<file path="src/rtl/chip8_key_ctrl.sv">
// rtl/chip8_key_ctrl.sv - CHIP-8 keypad debouncer and key-command sequencer
//
// Ports:
//   clk, reset_n          rising-edge clock, asynchronous active-low reset
//   keys_raw[15:0]        raw key levels, 1 = pressed
//   cmd_valid/cmd_ready   command handshake; cmd_op 0=SKP 1=SKNP 2=WAITKEY 3=reserved
//   cmd_key[3:0]          key index for SKP/SKNP
//   abort                 cancels a pending WAITKEY
//   rsp_valid/rsp_ready   response handshake; rsp_skip, rsp_key, rsp_err payload
//   busy                  WAITKEY in progress
//   key_db[15:0]          debounced key state
module chip8_key_ctrl #(
  parameter int  DEBOUNCE_CYCLES = 16,
  localparam int CW              = $clog2(DEBOUNCE_CYCLES + 1)
) (
  input  logic        clk,
  input  logic        reset_n,
  input  logic [15:0] keys_raw,
  input  logic        cmd_valid,
  output logic        cmd_ready,
  input  logic [1:0]  cmd_op,
  input  logic [3:0]  cmd_key,
  input  logic        abort,
  output logic        rsp_valid,
  input  logic        rsp_ready,
  output logic        rsp_skip,
  output logic [3:0]  rsp_key,
  output logic        rsp_err,
  output logic        busy,
  output logic [15:0] key_db
);

  localparam logic [1:0] OP_SKP  = 2'd0;
  localparam logic [1:0] OP_SKNP = 2'd1;
  localparam logic [1:0] OP_WAIT = 2'd2;

  localparam logic [CW-1:0] CNT_LAST = CW'(DEBOUNCE_CYCLES - 1);

  typedef enum logic [1:0] {
    IDLE,
    WAIT_PRESS,
    WAIT_RELEASE,
    RESP
  } state_t;

  state_t        state;
  logic [CW-1:0] cnt [16];
  logic [15:0]   mask;
  logic [3:0]    sel;
  logic [15:0]   new_keys;

  // Keys pressed since the wait began; held-at-issue keys stay masked until
  // they have been seen released at least once.
  assign new_keys = key_db & ~mask;

  function automatic logic [3:0] lowest_index(input logic [15:0] v);
    logic [3:0] r;
    r = 4'd0;
    for (int i = 15; i >= 0; i--) begin
      if (v[i]) r = 4'(i);
    end
    return r;
  endfunction

  // Per-key debounce: the counter tracks how long the raw level has disagreed
  // with the debounced level. The flip happens on the edge where the counter
  // already sits at DEBOUNCE_CYCLES-1, so a stable change takes exactly
  // DEBOUNCE_CYCLES edges to appear on key_db.
  always_ff @(posedge clk or negedge reset_n) begin
    if (!reset_n) begin
      key_db <= '0;
      for (int i = 0; i < 16; i++) begin
        cnt[i] <= '0;
      end
    end else begin
      for (int i = 0; i < 16; i++) begin
        if (keys_raw[i] == key_db[i]) begin
          cnt[i] <= '0;
        end else if (cnt[i] == CNT_LAST) begin
          cnt[i]    <= '0;
          key_db[i] <= ~key_db[i];
        end else begin
          cnt[i] <= cnt[i] + CW'(1);
        end
      end
    end
  end

  // Command sequencer. All outputs are registered here; cmd_ready mirrors
  // "state == IDLE" one edge ahead so it is valid for the whole IDLE cycle.
  always_ff @(posedge clk or negedge reset_n) begin
    if (!reset_n) begin
      state     <= IDLE;
      cmd_ready <= 1'b1;
      rsp_valid <= 1'b0;
      rsp_skip  <= 1'b0;
      rsp_key   <= 4'd0;
      rsp_err   <= 1'b0;
      busy      <= 1'b0;
      mask      <= '0;
      sel       <= 4'd0;
    end else begin
      case (state)
        IDLE: begin
          if (cmd_valid && cmd_ready) begin
            cmd_ready <= 1'b0;
            case (cmd_op)
              OP_SKP, OP_SKNP: begin
                rsp_skip  <= key_db[cmd_key] ^ (cmd_op == OP_SKNP);
                rsp_key   <= 4'd0;
                rsp_err   <= 1'b0;
                rsp_valid <= 1'b1;
                state     <= RESP;
              end
              OP_WAIT: begin
                mask  <= key_db;
                busy  <= 1'b1;
                state <= WAIT_PRESS;
              end
              default: begin
                rsp_skip  <= 1'b0;
                rsp_key   <= 4'd0;
                rsp_err   <= 1'b1;
                rsp_valid <= 1'b1;
                state     <= RESP;
              end
            endcase
          end
        end

        WAIT_PRESS: begin
          // abort takes priority over a press seen on the same edge
          if (abort) begin
            busy      <= 1'b0;
            cmd_ready <= 1'b1;
            state     <= IDLE;
          end else begin
            mask <= mask & key_db;
            if (new_keys != 16'd0) begin
              sel   <= lowest_index(new_keys);
              state <= WAIT_RELEASE;
            end
          end
        end

        WAIT_RELEASE: begin
          if (abort) begin
            busy      <= 1'b0;
            cmd_ready <= 1'b1;
            state     <= IDLE;
          end else if (!key_db[sel]) begin
            rsp_key   <= sel;
            rsp_skip  <= 1'b0;
            rsp_err   <= 1'b0;
            rsp_valid <= 1'b1;
            busy      <= 1'b0;
            state     <= RESP;
          end
        end

        RESP: begin
          // Payload is left untouched so it stays stable until the handshake.
          if (rsp_ready) begin
            rsp_valid <= 1'b0;
            cmd_ready <= 1'b1;
            state     <= IDLE;
          end
        end

        default: begin
          state     <= IDLE;
          cmd_ready <= 1'b1;
          rsp_valid <= 1'b0;
          busy      <= 1'b0;
        end
      endcase
    end
  end

endmodule

</file>
<file path="config.mk">
export PLATFORM = asap7
export DESIGN_NAME = chip8_key_ctrl
export DESIGN_NICKNAME = d
export VERILOG_FILES = /design/src/rtl/chip8_key_ctrl.sv
export SDC_FILE = /design/constraint.sdc
export NUM_CORES = 1
export LEC_CHECK = 0
export ABC_AREA = 1
export BUFFER_PORTS_ARGS = -buffer_cell BUFx2_ASAP7_75t_R
export CORE_UTILIZATION = 45
export CORNER = WC
export DETAILED_ROUTE_END_ITERATION = 10
export GPL_TIMING_DRIVEN = 1
export PLACE_DENSITY = 0.73
export SETUP_SLACK_MARGIN = 50.0
export SYNTH_ARGS = -nofsm -noshare
export SYNTH_HDL_FRONTEND = slang
export SYNTH_SLANG_ARGS = --single-unit
</file>
<file path="constraint.sdc">
# times in ps, capacitances in fF
create_clock -name clk -period 580 [get_ports clk]
set_input_delay 29 -clock clk [delete_from_list [all_inputs] [get_ports clk]]
set_output_delay 29 -clock clk [all_outputs]
set_load 1 [all_outputs]
</file>
# Word-level counts from Yosys, hierarchy flattened
# Index checks and enable logic that the tools add are counted.
# word_totals
register_bits,127
inputBits,27
output_inout_bits,25
wordCells,269
# op_classes
add_sub_neg,16
n_lt_le_gt_ge,2
eq_ne,48
mux,92
n_bitwise,37
reduce_logical,33
# op_table
operator,count
5-bit two-way mux,32
"5-bit by 1-bit adder with 5-bit output, second input constant",16
"5-bit by 4-bit == test with 1-bit output, second input constant",16
4-bit two-way mux,20
16-bit two-way mux,3
1-bit inverter,33
16-bit bitwise AND,2
16-bit case mux with 2 select lines,1
2-bit AND reduction,16
1-bit two-way mux,18
1-bit == test,16
16-bit inverter,1
16-bit nonzero test,1
2-bit two-way mux,7
"2-bit inequality test, second input constant",7
"4-bit by 5-bit < comparator with 1-bit output, second input constant",2
5-bit AND reduction,2
1-bit case mux with 3 select lines,3
1-bit binary-select mux with 4-bit select,2
1-bit case mux with 2 select lines,4
2-bit case mux with 4 select lines,1
4-bit case mux with 2 select lines,1
4-bit AND reduction,2
"2-bit == test, second input constant",3
11 further kinds,19

# Longest topological paths before layout
# Gate-level depths: netlist of the first run.
# logic_depth
word_depth,18
mapped_depth,12
ltp_nobuf,10

# Worst setup path after synthesis of the first run
# No wires, ideal clock.
# synth_path
path_type,flip-flop to flip-flop
start,register key_db[7]
end,register state[0]
setup_ps,36.6
arrival_time_ps,391.9
t_required_ps,543.4
path_slack_ps,151.4
stages_incl_launch_ff,11
n_path_buf,0
synth_period_minus_slack_ps,428.6
path_cell_list,DFFASRHQNx1 -> INVx2 -> NAND2x1 -> AND2x2 -> AND2x4 -> AND2x4 -> AND2x4 -> AOI21x1 -> INVx2 -> AO21x1 -> OAI21x1
# synth_between
elab_chain_len,4
elab_cells_between_ends,7
cone_classes,2 x eq/ne; 2 x mux; 1 x bitwise; 2 x reduce/logical
# synth_rtl
element,line_no,rtl
start: declaration,30,output logic [15:0] key_db
start signal: indexed assignment,81,key_db[i] <= ~key_db[i];
1-bit binary-select mux with 4-bit select or 16-bit bitwise AND (tied branches),"151, 54",
1-bit two-way mux (implied by the code) or 16-bit nonzero test (tied branches),"151, 139",
3-bit inequality test (no source line),--,
4-bit AND reduction (no source line) (*),--,
end signal: assignment,150,state <= IDLE;
end signal: assignment,157,state <= RESP;
end signal: assignment,166,state <= IDLE;
end: declaration,46,state_t state;
# Every way passes the cells marked *; elsewhere a longest branch is shown, timed or not. The select of a mux whose other input is x is not followed.
# A chain may end at the register's enable or synchronous reset.

# Worst setup path after layout of the first run
# layout_path
start,register sel[1]
end,register rsp_err
# layout_between
elab_chain_len,4
# layout_rtl
element,line_no,rtl
start: declaration,49,logic [3:0] sel;
start signal: assignment,140,sel <= lowest_index(new_keys);
1-bit binary-select mux with 4-bit select,151,end else if (!key_db[sel]) begin
1-bit two-way mux (implied by the code),151,
2-bit inequality test (no source line),--,
5-bit AND reduction (no source line),--,
end signal: assignment,111,rsp_err <= 1'b0;
end signal: assignment,123,rsp_err <= 1'b1;
end signal: assignment,154,rsp_err <= 1'b0;
end: declaration,28,"output logic rsp_err,"
# Every way passes these cells. The select of a mux whose other input is x is not followed.

==> results of run 1 <==
==> what timing repair did <==
action | 4_1_cts | 5_1_grt
endpoints found under the setup margin | 0 | 2
hold buffers | 31 | 0
setup buffers | 0 | 1
endpoints found under the hold margin | 140 | 0
==> cell families after synthesis <==
logic type / after synthesis / share of synthesized area (%)
XOR/XNOR: 32 / 5.46
AND/OR/NAND/NOR: 242 / 23.2
AO/OA/AOI/OAI: 116 / 13.2
buffers and inverters: 120 / 6.88
other: 1 / 0.0465
flip-flops: 127 / 51.2
==> registers in the layout, indices dropped and copies added, names as in the netlist <==
signal     flops
sel            4
busy           1
rsp_err        1
key_db        16
rsp_valid      1
mask          16
rsp_skip       1
rsp_key        4
cnt           80
state          2
cmd_ready      1
==> worst register-to-register path, delay by kind of cell (launching register included) <==
kind            cells  stage delay (ps)
compound gates      6              162
buf+inv             1               37
flops               1              109
simple gates        3              130
==> through the flow <==
stage | hold slack [ps] | util (%) | instance area, um^2 | instances
6_report | 3.77 | 55.1 | 114 | 982
5_1_grt | 1.46 | 55.1 | 114 | 982
4_1_cts | 0.528 | 55.0 | 114 | 981
3_5_place_dp | 67.6 | 51.2 | 106 | 918
3_3_place_gp | 68.5 | 51.2 | 106 | 918
2_1_floorplan | -13.8 | - | 99.5 | 764
==> layout make-up <==
cell class | count | area share [%]
Multi-Input combinational cell | 390 | 34.6
Timing Repair Buffer | 89 | 5.96
Inverter | 111 | 4.60
Tie cell | 127 | 4.89
Clock inverter | 2 | 0.128
Sequential cell | 127 | 42.3
Tap cell | 106 | 2.72
Clock buffer | 30 | 4.74
==> path summary, 6_finish.rpt <==
path,cells after the start,slack [ps],start,to
min in group asynchronous,5,15,reset_n,cnt[0]
setup reg to reg,10,105,sel[1],rsp_err
max in group asynchronous,5,443,reset_n,cmd_ready
hold reg to reg,1,86,mask[1],mask[1]
hold / removal,5,4,rsp_ready,rsp_valid
setup / recovery,10,105,sel[1],rsp_err
==> Yosys cell counts, types with 2 or more instances <==
| master | instances |
|---|---|
| AND2x2 | 28 |
| AND2x4 | 4 |
| AND3x1 | 89 |
| AO21x1 | 44 |
| AOI21x1 | 10 |
| AOI22x1 | 16 |
| BUFx12f | 2 |
| BUFx3 | 4 |
| BUFx6f | 2 |
| DFFASRHQNx1 | 127 |
| INVx1 | 92 |
| INVx2 | 17 |
| NAND2x1 | 62 |
| NAND2x2 | 5 |
| NOR2x1 | 39 |
| OA21x2 | 23 |
| OAI21x1 | 20 |
| OR3x1 | 12 |
| XNOR2x2 | 16 |
| XOR2x2 | 16 |
==> where the power goes <==
| part | switching (mW) | internal [mW] |
|---|---|---|
| combinational | 0.0194 | 0.0149 |
| clock | 0.0770 | 0.147 |
| sequential | 0.00533 | 0.136 |
==> layer usage <==
layer | wire, um | up-vias | GRT usage [%]
M2 | 637 | 3391 | 17.5
M6 | 0 | 0 | 0
M1 | - | 2365 | -
M4 | 134 | 41 | 2.75
M7 | 0 | - | 0
M3 | 758 | 278 | 14.6
M5 | 46 | 0 | 2.32
==> results.sh, run 1 <==
export IMPL_run_status="finished, final reports clean"
export IMPL_worstPathCellList="INVx2 > AO21x1 > AO21x1 > AOI21x1 > NAND2x1 > OAI21x1 > OAI21x1 > NAND2x2 > NAND2x1 > OAI21x1"
export IMPL_ys_seq_area_share_pct=51.2
export IMPL_synth_top_area_share_pct=51.2
export IMPL_ys_seq_elements=127
export IMPL_gr_total_overflow=0
export IMPL_synth_ff_type="DFFASRHQNx1"
export IMPL_fmax_mhz=2110
export IMPL_yosysTopAreaCell="DFFASRHQNx1"
export IMPL_grt_pass1_vias=5618
export IMPL_grt_util_all_layers_pct=7.53
export IMPL_tns_ps=0
export IMPL_die_w_um=16.5
export IMPL_port_buffers=51
export IMPL_final_layout_size_suffix_gt1_share_pct=26.9
export IMPL_setup_ws_ps=105
export IMPL_hp_class="in2reg"
export IMPL_post_dp_hpwl_um=1140
export IMPL_core_rowCount=53
export IMPL_drcViolationCount=0
export IMPL_ys_warn_count=1
export IMPL_grt_pass1_wl_um=2620
export IMPL_setup_viol=0
export IMPL_max_stage_delay_ps=109
export IMPL_cts_sinks=127
export IMPL_cts_tree="built"
export IMPL_cp_top_family="compound AO/OA/AOI/OAI gates"
export IMPL_maxCapViolCount=0
export IMPL_hold_viol_final=0
export IMPL_worst_pin_slew_ps=170
export IMPL_die_area_um2=271
export IMPL_area_delta_synth_final_pct=20.9
export IMPL_start_util_pct=45.6
export IMPL_maxSlewHeadroom_pct=46.9
export IMPL_core_um2=206
export IMPL_start_kind="flip-flop"
export IMPL_worstSetupPathType="reg2reg"
export IMPL_rsz0062_at_grt="false"
export IMPL_routedWlPerCell_um=1.60
export IMPL_firstDrtPassIters=3
export IMPL_syn_area_um2=94.0
export IMPL_async_flop_share_pct=100
export IMPL_cpMostUsedCell="OAI21x1"
export IMPL_clkLatencyLatePin_ps=124
export IMPL_yosysUniqueCellTypes=30
export IMPL_place_ws_ps=66.7
export IMPL_cts_buffer_depth=2
export IMPL_fin_nets=890
export IMPL_peakVddDrop_v=0.00176
export IMPL_vias=6075
export IMPL_crit_path_end_kind="flip-flop"
export IMPL_num_fill_cells=1052
export IMPL_drtIter0Drc=112
export IMPL_finalPower_mw=0.401
export IMPL_skew_ps=8.71
export IMPL_path_buf_inv=1
export IMPL_cts_buffers_inserted=17
export IMPL_avgSynthCellArea_um2=0.147
export IMPL_cp_max_fo=13
export IMPL_cp_required_ps=665
export IMPL_seq_area_um2=48.1
export IMPL_final_cell_mix="127 x DFFASRHQNx1, 127 x TIEHIx1, 92 x INVx1"
export IMPL_chipHeight_um=16.5
export IMPL_finalCriticalPeriod_ps=475
export IMPL_clock_root_buffer="BUFx4"
export IMPL_io_pins=52
export IMPL_wl_um=1580
export IMPL_cp_arrival_ps=560
export IMPL_p_leak_nw=1190
export IMPL_slew_viol_final=0
export IMPL_n_antenna_cell=0
export IMPL_htree_levels=4
export IMPL_fin_crit_sh_pct=81.9
export IMPL_grt_max_degree=62
export IMPL_final_antenna_net_count=0
export IMPL_synthCells=638
export IMPL_place_congestion=0.562
export IMPL_cpMaxStageDelayCell="DFFASRHQNx1"
export IMPL_yosys_top_cells_area="DFFASRHQNx1 51%, AND3x1 8.3%, NAND2x1 5.8%"
export IMPL_multi_input_area_um2=39.4
export IMPL_clk_pin_slew_ps=22
export IMPL_vias_per_cell=6.19
export IMPL_p_per_area_mw_per_mm2=3530
Power figures use the tool's default switching activity.
==> run 2, diff against run 1 <==
Clock period 580 ps to 460 ps, I/O delays scaled along.
==> results.sh, run 2 (synthesis results as in run 1) <==
export IMPL_run_status="finished, final reports clean"
export IMPL_firstDrtPassIters=3
export IMPL_peakVddDrop_v=0.00177
export IMPL_core_um2=206
export IMPL_worstSetupPathType="reg2reg"
export IMPL_vias_per_cell=6.15
export IMPL_clkLatencyLatePin_ps=124
export IMPL_fin_nets=975
export IMPL_p_leak_nw=1380
export IMPL_die_area_um2=271
export IMPL_grt_pass1_vias=5916
export IMPL_routedWlPerCell_um=1.62
export IMPL_finalPower_mw=0.497
export IMPL_m2_length_um=658
export IMPL_start_util_pct=45.6
export IMPL_regMostFlops="cnt"
export IMPL_largest_reg_flops=80
export IMPL_skew_ps=8.83
export IMPL_hp_class="in2reg"
export IMPL_setup_viol=0
export IMPL_grt_pass1_wl_um=2800
export IMPL_wl_um=1730
export IMPL_top_regs="cnt (80), key_db (16), mask (16)"
export IMPL_num_fill_cells=1057
export IMPL_place_ws_ps=-9.53
export IMPL_final_cell_mix="160 x BUFx2, 127 x DFFASRHQNx1, 127 x TIEHIx1"
export IMPL_area_delta_synth_final_pct=29.2
export IMPL_hold_slack_ps=4.26
export IMPL_cp_max_fo=7
export IMPL_cts_buffer_depth=2
export IMPL_grt_max_degree=63
export IMPL_maxSlewHeadroom_pct=60.8
export IMPL_finalCriticalPeriod_ps=447
export IMPL_vias=6551
export IMPL_port_buffers=51
export IMPL_rsz0062_at_grt="true"
export IMPL_start_kind="flip-flop"
export IMPL_cts_tree="built"
export IMPL_fmax_mhz=2240
export IMPL_grt_util_all_layers_pct=8.06
export IMPL_cts_buffers_inserted=17
export IMPL_gr_total_overflow=0
export IMPL_final_layout_size_suffix_gt1_share_pct=34.6
export IMPL_tns_ps=0
export IMPL_final_antenna_net_count=0
export IMPL_cp_arrival_ps=536
export IMPL_p_per_area_mw_per_mm2=4090
export IMPL_setup_ws_ps=13.5
export IMPL_clock_root_buffer="BUFx4"
export IMPL_layout_commonest_cell="BUFx2"
export IMPL_cts_sinks=127
export IMPL_m4_length_um=169
export IMPL_m3_length_um=864
export IMPL_hold_viol_final=0
export IMPL_worst_pin_slew_ps=125
export IMPL_cp_required_ps=550
export IMPL_crit_path_end_kind="flip-flop"
export IMPL_n_antenna_cell=0
export IMPL_core_rowCount=53
export IMPL_clk_pin_slew_ps=21
export IMPL_htree_levels=4
export IMPL_io_pins=52
export IMPL_die_w_um=16.5
export IMPL_slew_viol_final=0
export IMPL_maxCapViolCount=0
export IMPL_fin_crit_sh_pct=97.1
export IMPL_drcViolationCount=0
export IMPL_post_dp_hpwl_um=1190
export IMPL_chipHeight_um=16.5
export IMPL_drtIter0Drc=127
export IMPL_place_congestion=0.556
run 2: layout make-up:
type | count | area [um^2] | share of cell area (%)
clock buffer | 28 | 5.04 | 4.15
tie | 127 | 5.55 | 4.57
timing repair buffer | 174 | 13.7 | 11.3
tap | 106 | 3.09 | 2.54
clock inverter | 3 | 0.219 | 0.180
sequential | 127 | 48.1 | 39.6
multi-input combinational | 390 | 40.5 | 33.3
inverter | 111 | 5.26 | 4.33
run 2: per-stage QoR:
step	cell area, um^2	instances	util [%]
floorplan	99.6	764	-
global placement	108	943	52.2
detailed placement	108	943	52.2
CTS	120	1052	58.1
global route	121	1066	58.9
finish	121	1066	58.9
run 2: timing repair:
action,in CTS,in global routing
hold buffers,40,5
pin swaps,8,5
setup endpoints to repair,28,27
setup buffers,38,9
hold endpoints to repair,146,10
cloned,0,0
run 2: worst paths after layout:
path | start | endpoint | slack (ps) | depth (start not counted)
min in group asynchronous | reset_n | mask[11] | 27 | 6
max reg2reg | sel[0] | rsp_err | 13 | 12
min | keys_raw[12] | cnt[16] | 4 | 4
max in group asynchronous | reset_n | cmd_ready | 324 | 6
min reg2reg | mask[8] | mask[8] | 87 | 1
max | sel[0] | rsp_err | 13 | 12
run 2: critical path: stages (launching register included):
cell         delay, ps
DFFASRHQNx1         99
BUFx6f              44
INVx8               14
AO21x1              28
OA21x2              33
NAND2x1             15
NAND2x1             22
OAI21x1             22
OAI21x1             32
NAND2x2             22
BUFx6f              34
BUFx6f              29
OAI21x1             16
run 2: routing by layer:
| metal | GRT usage, % | part of all wire, % |
|---|---|---|
| M2 | 19.4 | 38 |
| M3 | 15.8 | 50 |
| M4 | 2.49 | 9.8 |
| M5 | 2.06 | 2.3 |
| M6 | 0 | 0 |
| M7 | 0 | 0 |
run 2: report_power, final:
part / internal [mW] / leakage, nW / switching [mW] / total (mW)
Sequential: 0.172 / 264 / 0.00670 / 0.179
Combinational: 0.0201 / 1020 / 0.0253 / 0.0464
Clock: 0.175 / 104 / 0.0973 / 0.272
==> run 3, diff against run 2 <==
Settings changed: PLACE_DENSITY 0.73 to 0.62.
==> results.sh, run 3 (synthesis results as in run 1) <==
export IMPL_run_status="finished, final reports clean"
export IMPL_n_antenna_cell=0
export IMPL_grt_util_all_layers_pct=8.08
export IMPL_rr_endpoint="rsp_key[2]"
export IMPL_place_congestion=0.555
export IMPL_clkLatencyLatePin_ps=124
export IMPL_finalCriticalPeriod_ps=430
export IMPL_worstSetupPathType="reg2reg"
export IMPL_maxSlewHeadroom_pct=61.8
export IMPL_post_dp_hpwl_um=1240
export IMPL_regMostFlops="cnt"
export IMPL_cpMostUsedCell="OAI21x1"
export IMPL_p_per_area_mw_per_mm2=4060
export IMPL_crit_start="sel[0]"
export IMPL_place_ws_ps=15.0
export IMPL_path_buf_inv=3
export IMPL_clock_root_buffer="BUFx4"
export IMPL_fin_nets=976
export IMPL_worstPathCellList="BUFx6f > INVx8 > AO21x1 > OA21x2 > AOI21x1 > NAND2x1 > OAI21x1 > OAI21x1 > NAND2x2 > BUFx3 > OAI21x1"
export IMPL_grt_max_degree=58
export IMPL_io_pins=52
export IMPL_fin_crit_sh_pct=93.5
export IMPL_timing_rr_start="sel[0]"
export IMPL_maxCapViolCount=0
export IMPL_htree_levels=4
export IMPL_core_rowCount=53
export IMPL_crit_path_end_kind="flip-flop"
export IMPL_cp_top_family="compound AO/OA/AOI/OAI gates"
export IMPL_rsz0062_at_grt="true"
export IMPL_wl_um=1710
export IMPL_drcViolationCount=0
export IMPL_final_layout_size_suffix_gt1_share_pct=34.0
export IMPL_die_w_um=16.5
export IMPL_gr_total_overflow=0
export IMPL_cp_arrival_ps=518
export IMPL_setup_ws_ps=29.9
export IMPL_fmax_mhz=2320
export IMPL_peakVddDrop_v=0.00178
export IMPL_final_antenna_net_count=0
export IMPL_vias_per_cell=6.07
export IMPL_multi_input_area_um2=39.9
export IMPL_cts_sinks=127
export IMPL_num_fill_cells=1073
export IMPL_clk_pin_slew_ps=22
export IMPL_cts_tree="built"
export IMPL_grt_pass1_vias=6243
export IMPL_layout_commonest_cell="BUFx2"
export IMPL_start_util_pct=45.6
export IMPL_final_cell_mix="163 x BUFx2, 127 x DFFASRHQNx1, 127 x TIEHIx1"
export IMPL_vias=6481
export IMPL_drtIter0Drc=149
export IMPL_die_area_um2=271
export IMPL_chipHeight_um=16.5
export IMPL_slew_viol_final=0
export IMPL_cp_num_cells=11
export IMPL_cp_max_fo=9
export IMPL_setup_viol=0
export IMPL_grt_pass1_wl_um=2820
export IMPL_largest_reg_flops=80
export IMPL_area_delta_synth_final_pct=28.2
export IMPL_r2r_slack_ps=30
export IMPL_core_um2=206
export IMPL_tns_ps=0
export IMPL_cts_buffers_inserted=17
export IMPL_max_stage_delay_ps=93
export IMPL_endpoint="rsp_key[2]"
export IMPL_cpMaxStageDelayCell="DFFASRHQNx1"
export IMPL_top_regs="cnt (80), key_db (16), mask (16)"
export IMPL_routedWlPerCell_um=1.60
export IMPL_hp_class="in2reg"
export IMPL_firstDrtPassIters=4
export IMPL_start_kind="flip-flop"
export IMPL_worst_pin_slew_ps=122
export IMPL_reg2regPathDepth=11
export IMPL_hold_viol_final=0
export IMPL_skew_ps=9.38
export IMPL_seq_area_um2=48.1
export IMPL_cp_required_ps=548
export IMPL_cts_buffer_depth=2
export IMPL_port_buffers=51
export IMPL_p_leak_nw=1350
[run 3: repair_timing]
item                                    in CTS  in global routing
endpoints found under the setup margin      12                 28
setup buffers                               20                 16
hold endpoints to repair                   145                  9
hold buffers                                45                  4
pin swaps                                    3                  6
[run 3: layout make-up]
type	instances	share of cell area, %
Clock inverter	7	0.496
Clock buffer	25	3.75
Inverter	111	4.36
Sequential cell	127	39.9
Tap cell	106	2.56
Timing Repair Buffer	175	11.2
Tie cell	127	4.61
Multi-Input combinational cell	390	33.1
[run 3: power breakdown]
part	total (mW)	leakage, nW	switching (mW)	internal (mW)
logic	0.0466	984	0.0252	0.0204
registers	0.179	264	0.00685	0.172
clock network	0.264	100	0.102	0.162
[run 3: metrics by stage]
| stage | hold WS (ps) | instances | total power, mW | cell area (um^2) | util, % |
|---|---|---|---|---|---|
| floorplan | -19.8 | 764 | 0.210 | 99.6 | - |
| detailed placement | 60.5 | 951 | 0.223 | 108 | 52.5 |
| finish | 4.70 | 1068 | 0.489 | 121 | 58.4 |
| CTS | 0.0606 | 1048 | 0.493 | 119 | 57.5 |
| global route | 0.621 | 1068 | 0.507 | 121 | 58.4 |
| global placement | 60.7 | 951 | 0.222 | 108 | 52.5 |
[run 3: how the worst min path moves through the flow]
stage | from | endpoint | slack (ps) | cells past startpoint
after floorplan | reset_n | cmd_ready | -20 | 0
after global placement | cmd_op[1] | rsp_err | 61 | 3
after detailed placement | cmd_op[1] | rsp_err | 60 | 3
after CTS | keys_raw[11] | cnt[21] | 0.06 | 4
after global routing | reset_n | cnt[15] | 0.6 | 5
final | rsp_ready | rsp_valid | 5 | 5
[run 3: tightest hold or removal path, delay by kind of cell]
family	cells	cell delay, ps
and+or+nand+nor	2	46
buffers and inverters	1	19
AOI/OAI and AO/OA	2	64
[run 3: per-layer routing]
layer	wire [um]	vias to the layer above	GRT usage [%]	part of all wire, %
M7	0	-	0	0
M6	0	0	0	0
M5	48	0	2.43	2.8
M4	119	42	2.58	6.9
M3	883	255	16.9	52
M2	662	3647	17.7	39
M1	-	2537	-	-
